### src/rtl/vgatoxy.sv
// Raster-to-cell grid decoder with a 2-stage raster pipeline and a pointer
// conversion FSM that resolves a pixel pointer to a cell once per frame boundary.
module vgatoxy #(
    parameter int unsigned CELL_LOG2 = 5,
    parameter int unsigned H_ACTIVE  = 640,
    parameter int unsigned V_ACTIVE  = 480
) (
    input  logic        clk,
    input  logic        rst,
    input  logic [10:0] hcount,
    input  logic [10:0] vcount,
    input  logic        blank,
    input  logic [10:0] ptr_h,
    input  logic [10:0] ptr_v,
    input  logic        ptr_req,
    output logic        ptr_busy,
    output logic [4:0]  cell_x,
    output logic [3:0]  cell_y,
    output logic [4:0]  off_x,
    output logic [4:0]  off_y,
    output logic        scan_valid,
    output logic        scan_interior,
    output logic [4:0]  sel_x,
    output logic [3:0]  sel_y,
    output logic        sel_valid,
    output logic        sel_err,
    output logic        sel_done
);

    localparam int unsigned CW = 11;
    localparam logic [CW-1:0] OFF_MASK = CW'((1 << CELL_LOG2) - 1);

    typedef enum logic [1:0] {IDLE, WAIT_FRAME, CONVERT, DONE} state_t;

    state_t state_q, state_d;

    logic          s1_valid_q, s1_valid_d;
    logic [4:0]    s1_cx_q, s1_cx_d;
    logic [3:0]    s1_cy_q, s1_cy_d;
    logic [4:0]    s1_ox_q, s1_ox_d;
    logic [4:0]    s1_oy_q, s1_oy_d;

    logic          scan_valid_q, scan_valid_d;
    logic          scan_interior_q, scan_interior_d;
    logic [4:0]    cell_x_q, cell_x_d;
    logic [3:0]    cell_y_q, cell_y_d;
    logic [4:0]    off_x_q, off_x_d;
    logic [4:0]    off_y_q, off_y_d;

    logic [CW-1:0] ptr_h_q, ptr_h_d;
    logic [CW-1:0] ptr_v_q, ptr_v_d;
    logic          ptr_busy_q, ptr_busy_d;
    logic [4:0]    sel_x_q, sel_x_d;
    logic [3:0]    sel_y_q, sel_y_d;
    logic          sel_valid_q, sel_valid_d;
    logic          sel_err_q, sel_err_d;
    logic          sel_done_q, sel_done_d;

    logic          in_grid;
    logic          boundary;
    logic          ptr_in_range;

    // Raster pipeline: stage 1 decodes fields, stage 2 derives the interior flag
    always_comb begin
        in_grid         = !blank && (hcount < CW'(H_ACTIVE)) && (vcount < CW'(V_ACTIVE));
        s1_valid_d      = in_grid;
        s1_cx_d         = in_grid ? 5'(hcount >> CELL_LOG2) : 5'd0;
        s1_cy_d         = in_grid ? 4'(vcount >> CELL_LOG2) : 4'd0;
        s1_ox_d         = in_grid ? 5'(hcount & OFF_MASK)   : 5'd0;
        s1_oy_d         = in_grid ? 5'(vcount & OFF_MASK)   : 5'd0;
        scan_valid_d    = s1_valid_q;
        scan_interior_d = s1_valid_q && (s1_ox_q != 5'd0) && (s1_oy_q != 5'd0);
        cell_x_d        = s1_cx_q;
        cell_y_d        = s1_cy_q;
        off_x_d         = s1_ox_q;
        off_y_d         = s1_oy_q;
    end

    // Pointer FSM: next state and registered outputs
    always_comb begin
        state_d      = state_q;
        ptr_h_d      = ptr_h_q;
        ptr_v_d      = ptr_v_q;
        sel_x_d      = sel_x_q;
        sel_y_d      = sel_y_q;
        sel_valid_d  = sel_valid_q;
        sel_err_d    = sel_err_q;
        boundary     = (vcount == CW'(V_ACTIVE)) && (hcount == '0);
        ptr_in_range = (ptr_h_q < CW'(H_ACTIVE)) && (ptr_v_q < CW'(V_ACTIVE));
        unique case (state_q)
            IDLE: begin
                if (ptr_req) begin
                    ptr_h_d = ptr_h;
                    ptr_v_d = ptr_v;
                    state_d = WAIT_FRAME;
                end
            end
            WAIT_FRAME: begin
                if (boundary) state_d = CONVERT;
            end
            CONVERT: begin
                if (ptr_in_range) begin
                    sel_x_d     = 5'(ptr_h_q >> CELL_LOG2);
                    sel_y_d     = 4'(ptr_v_q >> CELL_LOG2);
                    sel_valid_d = 1'b1;
                    sel_err_d   = 1'b0;
                end else begin
                    sel_err_d   = 1'b1;
                end
                state_d = DONE;
            end
            DONE: state_d = IDLE;
            default: state_d = IDLE;
        endcase
        ptr_busy_d = (state_d != IDLE);
        sel_done_d = (state_d == DONE);
    end

    always_ff @(posedge clk) begin
        if (rst) begin
            state_q         <= IDLE;
            s1_valid_q      <= 1'b0;
            s1_cx_q         <= '0;
            s1_cy_q         <= '0;
            s1_ox_q         <= '0;
            s1_oy_q         <= '0;
            scan_valid_q    <= 1'b0;
            scan_interior_q <= 1'b0;
            cell_x_q        <= '0;
            cell_y_q        <= '0;
            off_x_q         <= '0;
            off_y_q         <= '0;
            ptr_h_q         <= '0;
            ptr_v_q         <= '0;
            ptr_busy_q      <= 1'b0;
            sel_x_q         <= '0;
            sel_y_q         <= '0;
            sel_valid_q     <= 1'b0;
            sel_err_q       <= 1'b0;
            sel_done_q      <= 1'b0;
        end else begin
            state_q         <= state_d;
            s1_valid_q      <= s1_valid_d;
            s1_cx_q         <= s1_cx_d;
            s1_cy_q         <= s1_cy_d;
            s1_ox_q         <= s1_ox_d;
            s1_oy_q         <= s1_oy_d;
            scan_valid_q    <= scan_valid_d;
            scan_interior_q <= scan_interior_d;
            cell_x_q        <= cell_x_d;
            cell_y_q        <= cell_y_d;
            off_x_q         <= off_x_d;
            off_y_q         <= off_y_d;
            ptr_h_q         <= ptr_h_d;
            ptr_v_q         <= ptr_v_d;
            ptr_busy_q      <= ptr_busy_d;
            sel_x_q         <= sel_x_d;
            sel_y_q         <= sel_y_d;
            sel_valid_q     <= sel_valid_d;
            sel_err_q       <= sel_err_d;
            sel_done_q      <= sel_done_d;
        end
    end

    assign scan_valid    = scan_valid_q;
    assign scan_interior = scan_interior_q;
    assign cell_x        = cell_x_q;
    assign cell_y        = cell_y_q;
    assign off_x         = off_x_q;
    assign off_y         = off_y_q;
    assign ptr_busy      = ptr_busy_q;
    assign sel_x         = sel_x_q;
    assign sel_y         = sel_y_q;
    assign sel_valid     = sel_valid_q;
    assign sel_err       = sel_err_q;
    assign sel_done      = sel_done_q;

endmodule

### config.mk
export PLATFORM = asap7
export DESIGN_NAME = vgatoxy
export DESIGN_NICKNAME = d
export VERILOG_FILES = /design/src/rtl/vgatoxy.sv
export SDC_FILE = /design/constraint.sdc
export NUM_CORES = 1
export LEC_CHECK = 0
export ABC_CLOCK_PERIOD_IN_PS = 148
export BUFFER_PORTS_ARGS = -buffer_cell BUFx2_ASAP7_75t_R
export CORE_ASPECT_RATIO = 0.75
export CORE_MARGIN = 1
export CORE_UTILIZATION = 25
export CORNER = BC
export CTS_CLUSTER_DIAMETER = 5
export DETAILED_ROUTE_END_ITERATION = 7
export MAX_ROUTING_LAYER = M5
export PLACE_DENSITY = 0.52
export SLEW_MARGIN = 20
export SYNTH_ARGS = -nofsm -noshare
export SYNTH_HDL_FRONTEND = slang
export SYNTH_SLANG_ARGS = --single-unit
### constraint.sdc
# times in ps, capacitances in fF
create_clock -name clk -period 148 [get_ports clk]
set_input_delay 37 -clock clk [delete_from_list [all_inputs] [get_ports clk]]
set_output_delay 37 -clock clk [all_outputs]
set_load 1 [all_outputs]
==> reports/qor.csv, run 1 <==
stage,metric,value,unit
yosys,syn-num-nets,279,
setup_path,critical_path.startpoint_type,flip-flop,
status,violations,negative setup slack,
setup_path,cp_max_fo,7,
yosys,yosys.area.top_type,DFFHQNx1,
clocking,ctsRootBufferMaster,BUFx4,
grt,grt_pass1_wl,1030,µm
timing,fin_setup_tns,-14.3,ps
yosys,synth-seq-cells,68,
yosys,ys_top_cells_by_area,"DFFHQNx1 (59%), OA211x2 (6.6%), NOR2x1 (6.0%), INVx1 (5.7%), AND2x2 (5.2%)",
die,die_x,15.4,µm
timing,worst_pin_slew,46.9,ps
final_layout,area_delta_synth_final,37.2,%
timing,fin_ws,-3.60,ps
yosys,syn_area_per_cell,0.146,µm²
timing,fin_skew,2.28,ps
clocking,cts_tree,built,
die,dieHeight,12.0,µm
drt,wirelength,653,µm
timing,hold_ws,3.48,ps
clocking,cts.path.max_buffers,2,
clocking,clock_sinks,68,
drt,dr_wl_m3,259,µm
timing,hold_viol,0,
worst_hold_path,min_path_type,input pin to flip-flop,
drt,ant_nets,0,
setup_path,critPathKind,flip-flop to flip-flop,
status,outcome,finished with violations,
yosys,synth_common_cells,"DFFHQNx1 (68), INVx1 (44), NOR2x1 (23)",
drt,vias,2175,
yosys,syn_inst,231,
grt,m3_usage,7.30,%
run,drv_cap,0,
placed_design,port_buffers,71,
yosys,syn_area,33.7,µm²
drt,dr_wl_m4,48,µm
pwr,combPwrFrac,7.6,%
timing,setup_viol,7,
setup_path,rr_worst_depth,6,
pwr,power_density,30200,mW/mm²
yosys,synth-async-reset-ratio,0,%
setup_path,cp_data_required_time,181,ps
setup_path,arrival,185,ps
final_layout,nFillCells,627,
drt,wl_per_cell,1.55,µm
clocking,htree_levels,3,
grt,busiest_layer,M2,
placed_design,gp_congestion,0.552,
grt,grt_start_max_net_pins,21,
drt,firstDrtPassIters,3,
final_layout,n_antenna_cell,0,
pwr,ir_drop,6.02,mV
placed_design,dp_cells,391,
final_layout,finalNonFillerCells,422,
grt,grt_pass1_vias,2144,
timing,max_clock_freq,6600,MHz
timing,drv_slew,0,
clocking,numCtsBuffers,9,
drt,first_iter_violations,33,
die,num_rows,36,
drt,wl_m2,300,µm
pwr,sequentialPowerShare,51.2,%
die,coreArea,130,µm²
die,initial_core_util,26.0,%
clocking,insertion_delay,46,ps
drt,drc,0,
drt,viasPerCell,5.15,
placed_design,dpl.hpwl,511,µm
setup_path,worstSetupEndpointType,flip-flop,
timing,finalCritPeriodShare,102,%
final_layout,drive_gt1_share,50.3,%
die,die_area,185,µm²
pwr,power,1390,µW
setup_path,endpoint,sel_y[3],
grt,grt-ovfl-total,0,
yosys,ys_seq_area_share,58.9,%
grt,globalRouteTotalUtil,5.96,%
timing,min_period,152,ps
setup_path,r2r_end,sel_y[3],
grt,globalRoutem2Util,10.2,%
yosys,synth_most_common_cell,DFFHQNx1,
yosys,synth_top_cell_area_share,58.9,%
die,io_pins,82,
pwr,cell_internal_pwr,1100,µW
pwr,switching_share,21.1,%
pwr,p_switching,295,µW
pwr,p_leak,0.0307,µW
pwr,pwr-share-clk,41.2,%
timing,slew-limit-headroom,85.3,%
final_layout,nets,394,
grt,grt_use_m4,2.59,%
timing,rsz0062_at_grt,true,
setup_path,regToRegSetupSlack,-4,ps
setup_path,r2r_start,ptr_v_q[10],
yosys,ys.warnings.count,1,
yosys,synth_ff_type,DFFHQNx1,
clocking,clk_pin_slew_worst_paths,16,ps
setup_path,critPathLaunch,ptr_v_q[10],
yosys,ys_types,23,
-- power by group through the flow --
stage          Sequential, µW  Combinational (µW)  Clock, µW
3_3_place_gp              738                 104          0
4_1_cts                   714                 106        586
6_report                  714                 107        575
5_1_grt                   714                 112        604
3_5_place_dp              738                 104          0
2_1_floorplan             740                51.0          0
-- state kept, by name, indices dropped and copies added (netlist names), 2 cells and up --
register,flops
state_q,2
sel_y,4
ptr_h_q,6
off_y,5
sel_x,5
ptr_v_q,6
off_x,5
cell_y_d,4
off_y_d,5
off_x_d,5
cell_x,5
cell_x_d,5
cell_y,4
-- per-layer routing --
metal  vias to the layer above  part of all wire (%)
M6                           0                     0
M2                        1065                    46
M5                           0                   6.9
M1                         965                     -
M3                          98                    40
M4                          47                   7.4
M7                           -                     0
-- layout make-up --
class	instances	area [µm²]	area share, %
Multi-Input combinational cell	108	10.9	23.7
Sequential cell	68	19.8	43.0
Clock buffer	13	1.85	4.01
Timing Repair Buffer	115	9.37	20.3
Tap cell	72	2.10	4.55
Clock inverter	2	0.146	0.316
Inverter	44	1.94	4.20
-- worst min-delay path by stage --
stage,start,end,cells after the start
after floorplan,cell_y_d[0],cell_y[0],1
after global placement,cell_x_d[4],cell_x[4],1
after detailed placement,cell_x_d[2],cell_x[2],1
after CTS,vcount[5],cell_y_d[0],2
after global routing,hcount[5],cell_x_d[0],2
final,hcount[2],off_x_d[2],2
-- per-stage QoR --
stage          util, %  setup slack (ps)  cell area, µm²
2_1_floorplan        -             -4.32            33.7
3_3_place_gp      32.9             -15.2            42.6
3_5_place_dp      32.9             -15.1            42.6
4_1_cts           34.9             -4.29            45.3
5_1_grt           35.6             -7.95            46.2
6_report          35.6             -3.60            46.2
-- cell usage in the layout, fill, tap and decap left out --
master / Yosys / routed
OA211x2: 19 / 19
NAND2x2: 1 / 1
BUFx4: 0 / 9
INVx1: 44 / 43
INVx2: 0 / 1
AO21x1: 8 / 8
AND5x1: 4 / 4
BUFx2: 7 / 63
DFFHQNx1: 68 / 68
NOR2x1: 23 / 23
OR3x1: 1 / 1
BUFx3: 2 / 48
OAI21x1: 1 / 1
INVx3: 0 / 2
NAND2x1: 9 / 9
AOI21x1: 2 / 2
OR2x2: 4 / 4
AOI221x1: 3 / 3
OR5x1: 3 / 3
OR4x1: 4 / 4
AND2x2: 20 / 20
BUFx6f: 2 / 4
AND4x1: 2 / 2
AND2x4: 1 / 1
AND3x1: 2 / 2
BUFx12: 0 / 4
NAND3x1: 1 / 1
-- critical path, cell delays in order, from the launching register on --
cell and delay (ps):
DFFHQNx1 40, AND3x1 20, AND4x1 23, BUFx6f 16
NAND2x2 10, BUFx6f 16, AOI221x1 11
-- timing repair --
item	CTS	global route
hold buffers	0	3
pin swaps	1	4
setup buffers	7	6
cloned	0	0
endpoints found under the hold margin	0	3
resized for setup	1	10
endpoints found under the setup margin	8	19
-- cell families (layout without fill, tap and decap cells) --
kind of cell | after synthesis | after routing | synth area share, %
buffers and inverters | 55 | 174 | 8.62
AO/OA/AOI/OAI | 33 | 33 | 11.5
AND/OR/NAND/NOR | 75 | 75 | 20.9
flip-flops | 68 | 68 | 58.9
Note: power is estimated with default switching activity, not from simulation.
==> run 2: changes to the inputs <==
Settings changed: CORE_ASPECT_RATIO 0.75 to not set, PLACE_DENSITY 0.52 to 0.44.
==> run 2 against run 1 <==
Against the previous run: the flow still finishes with violations (negative setup slack); utilization is 0.86 points lower; count of clock-buffer cells in the layout down 1; setup slack better by 0.088 ps; critical path type unchanged; critical endpoint is now sel_x[1]; largest power group unchanged; highest routed layer unchanged.
==> reports/qor.csv, run 2 (synthesis gave the netlist of run 1 again) <==
stage,metric,value,unit,change
status,outcome,finished with violations,,
status,violations,negative setup slack,,
drt,wl_m2,288,µm,-4.0%
drt,dr_wl_m4,52,µm,+8.3%
timing,rsz0062_at_grt,true,,
grt,grt_pass1_wl,995,µm,-3.3%
timing,slew-limit-headroom,84.8,%,-0.58 points
pwr,ir_drop,7.53,mV,+25%
grt,grt_pass1_vias,2099,,-2.1%
pwr,cell_internal_pwr,991,µW,-9.9%
final_layout,layout_commonest_cell,DFFHQNx1,,
placed_design,place_ws,-13.0,ps,+2.08 ps
clocking,clock_sinks,68,,unchanged
drt,wl_per_cell,1.49,µm,-3.7%
drt,vias,2144,,-1.4%
setup_path,worstSetupEndpointType,flip-flop,,
setup_path,cp_data_required_time,186,ps,+5 ps
grt,grt-ovfl-total,0,,unchanged
final_layout,drive_gt1_share,49.4,%,-0.87 points
drt,drc,0,,unchanged
clocking,htree_levels,3,,unchanged
setup_path,crit_family,simple AND/OR/NAND/NOR gates,,
die,initial_core_util,25.7,%,-0.28 points
final_layout,final_cell_mix,"DFFHQNx1 (67), BUFx2 (61), INVx1 (43), BUFx3 (37), NOR2x1 (23)",,
die,dieHeight,13.6,µm,+13%
die,die_area,185,µm²,-0.26%
timing,fin_ws,-3.51,ps,+0.0875 ps
final_layout,nets,384,,-2.5%
drt,top_layer,M5,,
die,die_x,13.6,µm,-12%
clocking,cts.path.max_buffers,2,,unchanged
pwr,power_density,28400,mW/mm²,-6.2%
run,drv_cap,0,,unchanged
placed_design,dpl.hpwl,493,µm,-3.6%
grt,globalRouteTotalUtil,5.83,%,-0.14 points
die,num_rows,42,,+17%
setup_path,worst-path-buf-inv,1,,-1
timing,hold_viol,0,,unchanged
timing,finalCritPeriodShare,102,%,about the same
timing,drv_slew,0,,unchanged
setup_path,cp_slowest_stage_delay,40,ps,about the same
drt,firstDrtPassIters,3,,unchanged
clocking,clk_pin_slew_worst_paths,16,ps,about the same
drt,first_iter_violations,37,,+12%
setup_path,critPathKind,flip-flop to flip-flop,,
clocking,numCtsBuffers,9,,unchanged
clocking,cts_tree,built,,
clocking,insertion_delay,46,ps,about the same
timing,setup_viol,6,,-1
timing,min_period,152,ps,-0.0875 ps
timing,worst_pin_slew,48.7,ps,+1.86 ps
pwr,sequentialPowerShare,55.3,%,+4.1 points
setup_path,path_cells,AND3x1 > AND4x2 > BUFx6f > AO21x1 > OA211x2,,
worst_hold_path,min_path_type,input pin to flip-flop,,
final_layout,n_antenna_cell,0,,unchanged
setup_path,critical_path.startpoint_type,flip-flop,,
pwr,p_leak,0.0299,µW,-2.6%
pwr,switching_share,23.2,%,+2.1 points
timing,max_clock_freq,6600,MHz,about the same
pwr,pwr-share-clk,36.8,%,-4.4 points
timing,fin_skew,2.49,ps,+0.214 ps
pwr,p_switching,300,µW,+1.8%
placed_design,port_buffers,71,,unchanged
setup_path,cp_max_fo,5,,-2
setup_path,arrival,190,ps,+4 ps
drt,viasPerCell,5.06,,-1.9%
drt,wirelength,632,µm,-3.2%
drt,dr_wl_m3,254,µm,-1.9%
final_layout,post-route-util,34.7,%,-0.86 points
clocking,ctsRootBufferMaster,BUFx4,,
die,io_pins,82,,unchanged
drt,ant_nets,0,,unchanged
final_layout,reg_top3,"ptr_h_q x6, ptr_v_q x6",,
die,coreArea,131,µm²,+1.1%
setup_path,slowest_stage,DFFHQNx1,,
final_layout,area_delta_synth_final,35.3,%,
pwr,combPwrFrac,7.8,%,+0.2 points
grt,grt_start_max_net_pins,27,,+29%
placed_design,gp_congestion,0.555,,+0.62%
run 2: cell count changes in the layout (fill, tap and decap cells not counted):
cell / delta
AND4x1: -1
AND4x2: +1
BUFx12: -3
BUFx2: -2
BUFx3: -11
BUFx4f: +1
BUFx6f: +4
DFFHQNx1: -1
DFFHQNx2: +1
INVx5: +1
run 2: worst reg2reg max path, stage by stage (launching register included):
cell and delay, ps:
DFFHQNx1 40, AND3x1 20, AND4x2 34, BUFx6f 18
AO21x1 13, OA211x2 19
run 2: stage by stage:
| stage | hold WS, ps | instances | setup TNS (ps) | power, µW | area (µm²) |
|---|---|---|---|---|---|
| 6_report | 4.05 | 424 | -14.1 | 1290 | 45.5 |
| 5_1_grt | 0.590 | 424 | -65.1 | 1330 | 45.5 |
| 4_1_cts | 2.75 | 418 | -9.51 | 1300 | 44.8 |
| 3_5_place_dp | 33.0 | 400 | -303 | 840 | 42.9 |
| 3_3_place_gp | 32.9 | 400 | -312 | 840 | 42.9 |
| 2_1_floorplan | 32.8 | 231 | -21.6 | 791 | 33.7 |
run 2: layer usage:
metal / vias to the layer above / GRT usage [%]
M6: 0 / -
M5: 0 / 2.30
M2: 1053 / 10.2
M7: - / -
M4: 44 / 2.59
M1: 945 / -
M3: 102 / 7.24
run 2: layout make-up:
class | instances | area [µm²]
tap | 84 | 2.45
fill | 633 | 85.5
inverter | 44 | 1.94
timing repair buffer | 105 | 8.78
sequential | 68 | 19.8
clock buffer | 12 | 1.34
multi-input combinational | 108 | 10.9
clock inverter | 3 | 0.248
run 2: power by group through the flow:
stage          Combinational (µW)  Clock [µW]  Sequential (µW)
6_report                      101         476              715
3_3_place_gp                  101           0              739
3_5_place_dp                  101           0              739
2_1_floorplan                51.0           0              740
5_1_grt                       107         508              714
4_1_cts                       102         485              714
run 2: timing repair:
item / CTS / global route
pin swaps: 1 / 2
setup endpoints to repair: 9 / 21
cloned: 0 / 0
hold buffers: 0 / 0
resized for setup: 1 / 12
hold endpoints to repair: 0 / 0
setup buffers: 3 / 6
run 2: worst paths after layout:
check	cells after the start	start	endpoint	slack (ps)
worst max register to register	5	ptr_h_q[10]	sel_x[1]	-4
worst min register to register	1	cell_y_d[1]	cell_y[1]	31
worst min-delay path	2	vcount[0]	off_y_d[0]	4
worst max-delay path	5	ptr_h_q[10]	sel_x[1]	-4
==> run 3: changes to the inputs <==
Settings changed: BUFFER_PORTS_ARGS -buffer_cell BUFx2_ASAP7_75t_R to -buffer_cell BUFx4_ASAP7_75t_R, CORE_ASPECT_RATIO set to 1.5.
==> run 3 against run 2 <==
Against the previous run: the run still ends with negative setup slack unresolved; sequential cell count is the same; design area increased by 11%; non-clock buffer count increased by 5; sequential share of layout area is 4.3 points lower; count of clock-buffer cells in the layout grew 2; first-iteration DRC count did not move.
==> reports/qor.csv, run 3 (synthesis gave the netlist of run 1 again) <==
stage,metric,value,unit,change
status,outcome,finished with violations,,
status,violations,negative setup slack,,
drt,dr_wl_m4,39,µm,-25%
drt,viasPerCell,4.80,,-5.0%
drt,wl_per_cell,1.48,µm,-0.71%
grt,grt_use_m4,1.83,%,-0.77 points
pwr,p_switching,337,µW,+12%
clocking,clock_sinks,68,,unchanged
timing,fin_skew,2.84,ps,+0.345 ps
pwr,combPwrFrac,7.2,%,-0.6 points
pwr,pwr-share-clk,50.3,%,+14 points
drt,first_iter_violations,37,,unchanged
drt,wirelength,666,µm,+5.4%
setup_path,endpoint,sel_y[1],,
final_layout,final_cell_mix,"DFFHQNx1 (68), BUFx4 (46), INVx1 (40), BUFx3 (32), BUFx4f (31)",,
timing,rsz0062_at_grt,true,,
die,coreArea,132,µm²,+0.67%
setup_path,worst-path-buf-inv,2,,+1
timing,fin_ws,-4.41,ps,-0.900 ps
run,drv_cap,0,,unchanged
die,num_rows,52,,+24%
setup_path,cp_common_cell,BUFx6f,,
drt,firstDrtPassIters,3,,unchanged
clocking,hold_buffers,0,,unchanged
timing,worst_pin_slew,48.3,ps,-0.409 ps
clocking,cts_tree,built,,
timing,drv_slew,0,,unchanged
timing,setup_viol,6,,unchanged
setup_path,regToRegSetupSlack,-4,ps,about the same
setup_path,r2r_end,sel_y[1],,
drt,ant_nets,0,,unchanged
final_layout,stdcell_area,50.5,µm²,+11%
setup_path,critPathLaunch,ptr_h_q[7],,
worst_hold_path,holdPathStages,2,,unchanged
final_layout,layout_commonest_cell,DFFHQNx1,,
clocking,clk_pin_slew_worst_paths,19,ps,+2 ps
grt,globalRouteTotalUtil,6.19,%,+0.36 points
placed_design,gp_congestion,0.556,,+0.20%
drt,vias,2162,,+0.84%
clocking,ctsRootBufferMaster,BUFx4,,
final_layout,drive_gt1_share,50.6,%,+1.2 points
pwr,ir_drop,10.3,mV,+37%
setup_path,worstSetupEndpointType,flip-flop,,
timing,finalCritPeriodShare,103,%,+0.61 points
grt,busiest_layer,M3,,
setup_path,critical_path.startpoint_type,flip-flop,,
setup_path,crit_family,flip-flops,,
setup_path,cp_max_fo,7,,+2
setup_path,arrival,187,ps,-3 ps
worst_hold_path,min_path_type,input pin to flip-flop,,
die,die_x,11.5,µm,-16%
placed_design,dpl.hpwl,536,µm,+8.7%
drt,wl_m2,237,µm,-18%
final_layout,reg_top3,"ptr_h_q x6, ptr_v_q x6",,
timing,hold_viol,0,,unchanged
drt,drc,0,,unchanged
pwr,sequentialPowerShare,42.5,%,-13 points
pwr,power,1680,µW,+30%
setup_path,critPathKind,flip-flop to flip-flop,,
placed_design,postPlaceCellArea,45.9,µm²,+7.0%
grt,m3_usage,9.34,%,+2.1 points
grt,grt_pass1_vias,2255,,+7.4%
placed_design,place_ws,-18.7,ps,-5.72 ps
placed_design,port_buffers,71,,unchanged
die,io_pins,82,,unchanged
grt,grt-ovfl-total,0,,unchanged
pwr,cell_internal_pwr,1340,µW,+35%
placed_design,dp_cells,424,,+6.0%
drt,dr_wl_m3,324,µm,+28%
clocking,cts.path.max_buffers,2,,unchanged
setup_path,r2r_start,ptr_h_q[7],,
timing,min_period,152,ps,+0.900 ps
pwr,power_density,33200,mW/mm²,+17%
clocking,numCtsBuffers,9,,unchanged
final_layout,area_delta_synth_final,50.2,%,
timing,slew-limit-headroom,84.9,%,+0.13 points
die,initial_core_util,25.5,%,-0.17 points
pwr,switching_share,20.1,%,-3.2 points
setup_path,slowest_stage,DFFHQNx1,,
setup_path,rr_worst_depth,6,,+1
grt,grt_pass1_wl,1070,µm,+7.7%
grt,grt_start_max_net_pins,27,,unchanged
final_layout,n_antenna_cell,0,,unchanged
timing,max_clock_freq,6560,MHz,-0.59%
die,dieHeight,16.2,µm,+19%
die,die_area,186,µm²,+0.51%
setup_path,cp_data_required_time,183,ps,-3 ps
grt,globalRoutem2Util,8.62,%,-1.6 points
clocking,htree_levels,3,,unchanged
final_layout,finalNonFillerCells,450,,+6.1%
final_layout,nets,389,,+1.3%
pwr,p_leak,0.0352,µW,+18%
setup_path,crit_cells,6,,+1
timing,hold_ws,7.07,ps,+3.02 ps
setup_path,path_cells,AO21x1 > AND4x1 > BUFx6f > NAND2x2 > BUFx6f > AOI221x1,,
setup_path,cp_slowest_stage_delay,41,ps,about the same
clocking,insertion_delay,47,ps,about the same
run 3: cell types whose count changed in the layout (fill, tap and decap cells not counted), moves of 2 or more:
cell,before,now
INVx1,43,40
BUFx4,9,46
BUFx3,37,32
BUFx2,61,0
BUFx6f,8,10
INVx2,1,4
INVx3,2,0
BUFx24,0,4
BUFx4f,1,31
run 3: routing by layer:
| metal | share of wire (%) | vias to the layer above |
|---|---|---|
| M2 | 36 | 1045 |
| M5 | 9.8 | 0 |
| M7 | 0 | - |
| M6 | 0 | 0 |
| M3 | 49 | 106 |
| M4 | 5.9 | 55 |
| M1 | - | 956 |
run 3: area by class of cell:
type                    count  area, µm²
clock inverters             2      0.219
well taps                 104       3.03
inverters                  44       1.98
fillers                   661       81.4
multi-input cells         108       10.9
repair buffers            110       11.6
flip-flops and latches     68       19.8
clock buffers              14       2.90
run 3: power by group through the flow:
stage               clock network, µW  registers [µW]  logic (µW)
floorplan                           0             740        51.0
global placement                    0             739         121
detailed placement                  0             739         121
CTS                               853             713         121
global route                      875             712         126
finish                            844             713         120
run 3: timing repair:
item,in CTS,in global routing
resized for setup,17,23
setup endpoints to repair,20,41
pin swaps,3,3
setup buffers,8,2
run 3: how the worst min path moves through the flow:
stage,from,to,slack (ps)
floorplan,cell_y_d[0],cell_y[0],33
global placement,cell_y_d[2],cell_y[2],33
detailed placement,cell_x_d[1],cell_x[1],33
CTS,vcount[8],cell_y_d[3],6
global route,vcount[8],cell_y_d[3],3
finish,vcount[6],cell_y_d[1],7
run 3: through the flow:
step	TNS [ps]	util [%]
floorplan	-21.6	-
global placement	-377	34.8
global route	-112	38.3
finish	-18.4	38.3
CTS	-27.0	37.9
detailed placement	-375	34.8
run 3: worst register-to-register path, stage delays in order (launching register included):
cell and delay [ps]:
DFFHQNx1 41, AO21x1 16, AND4x1 25, BUFx6f 16, NAND2x2 12, BUFx6f 18
AOI221x1 11
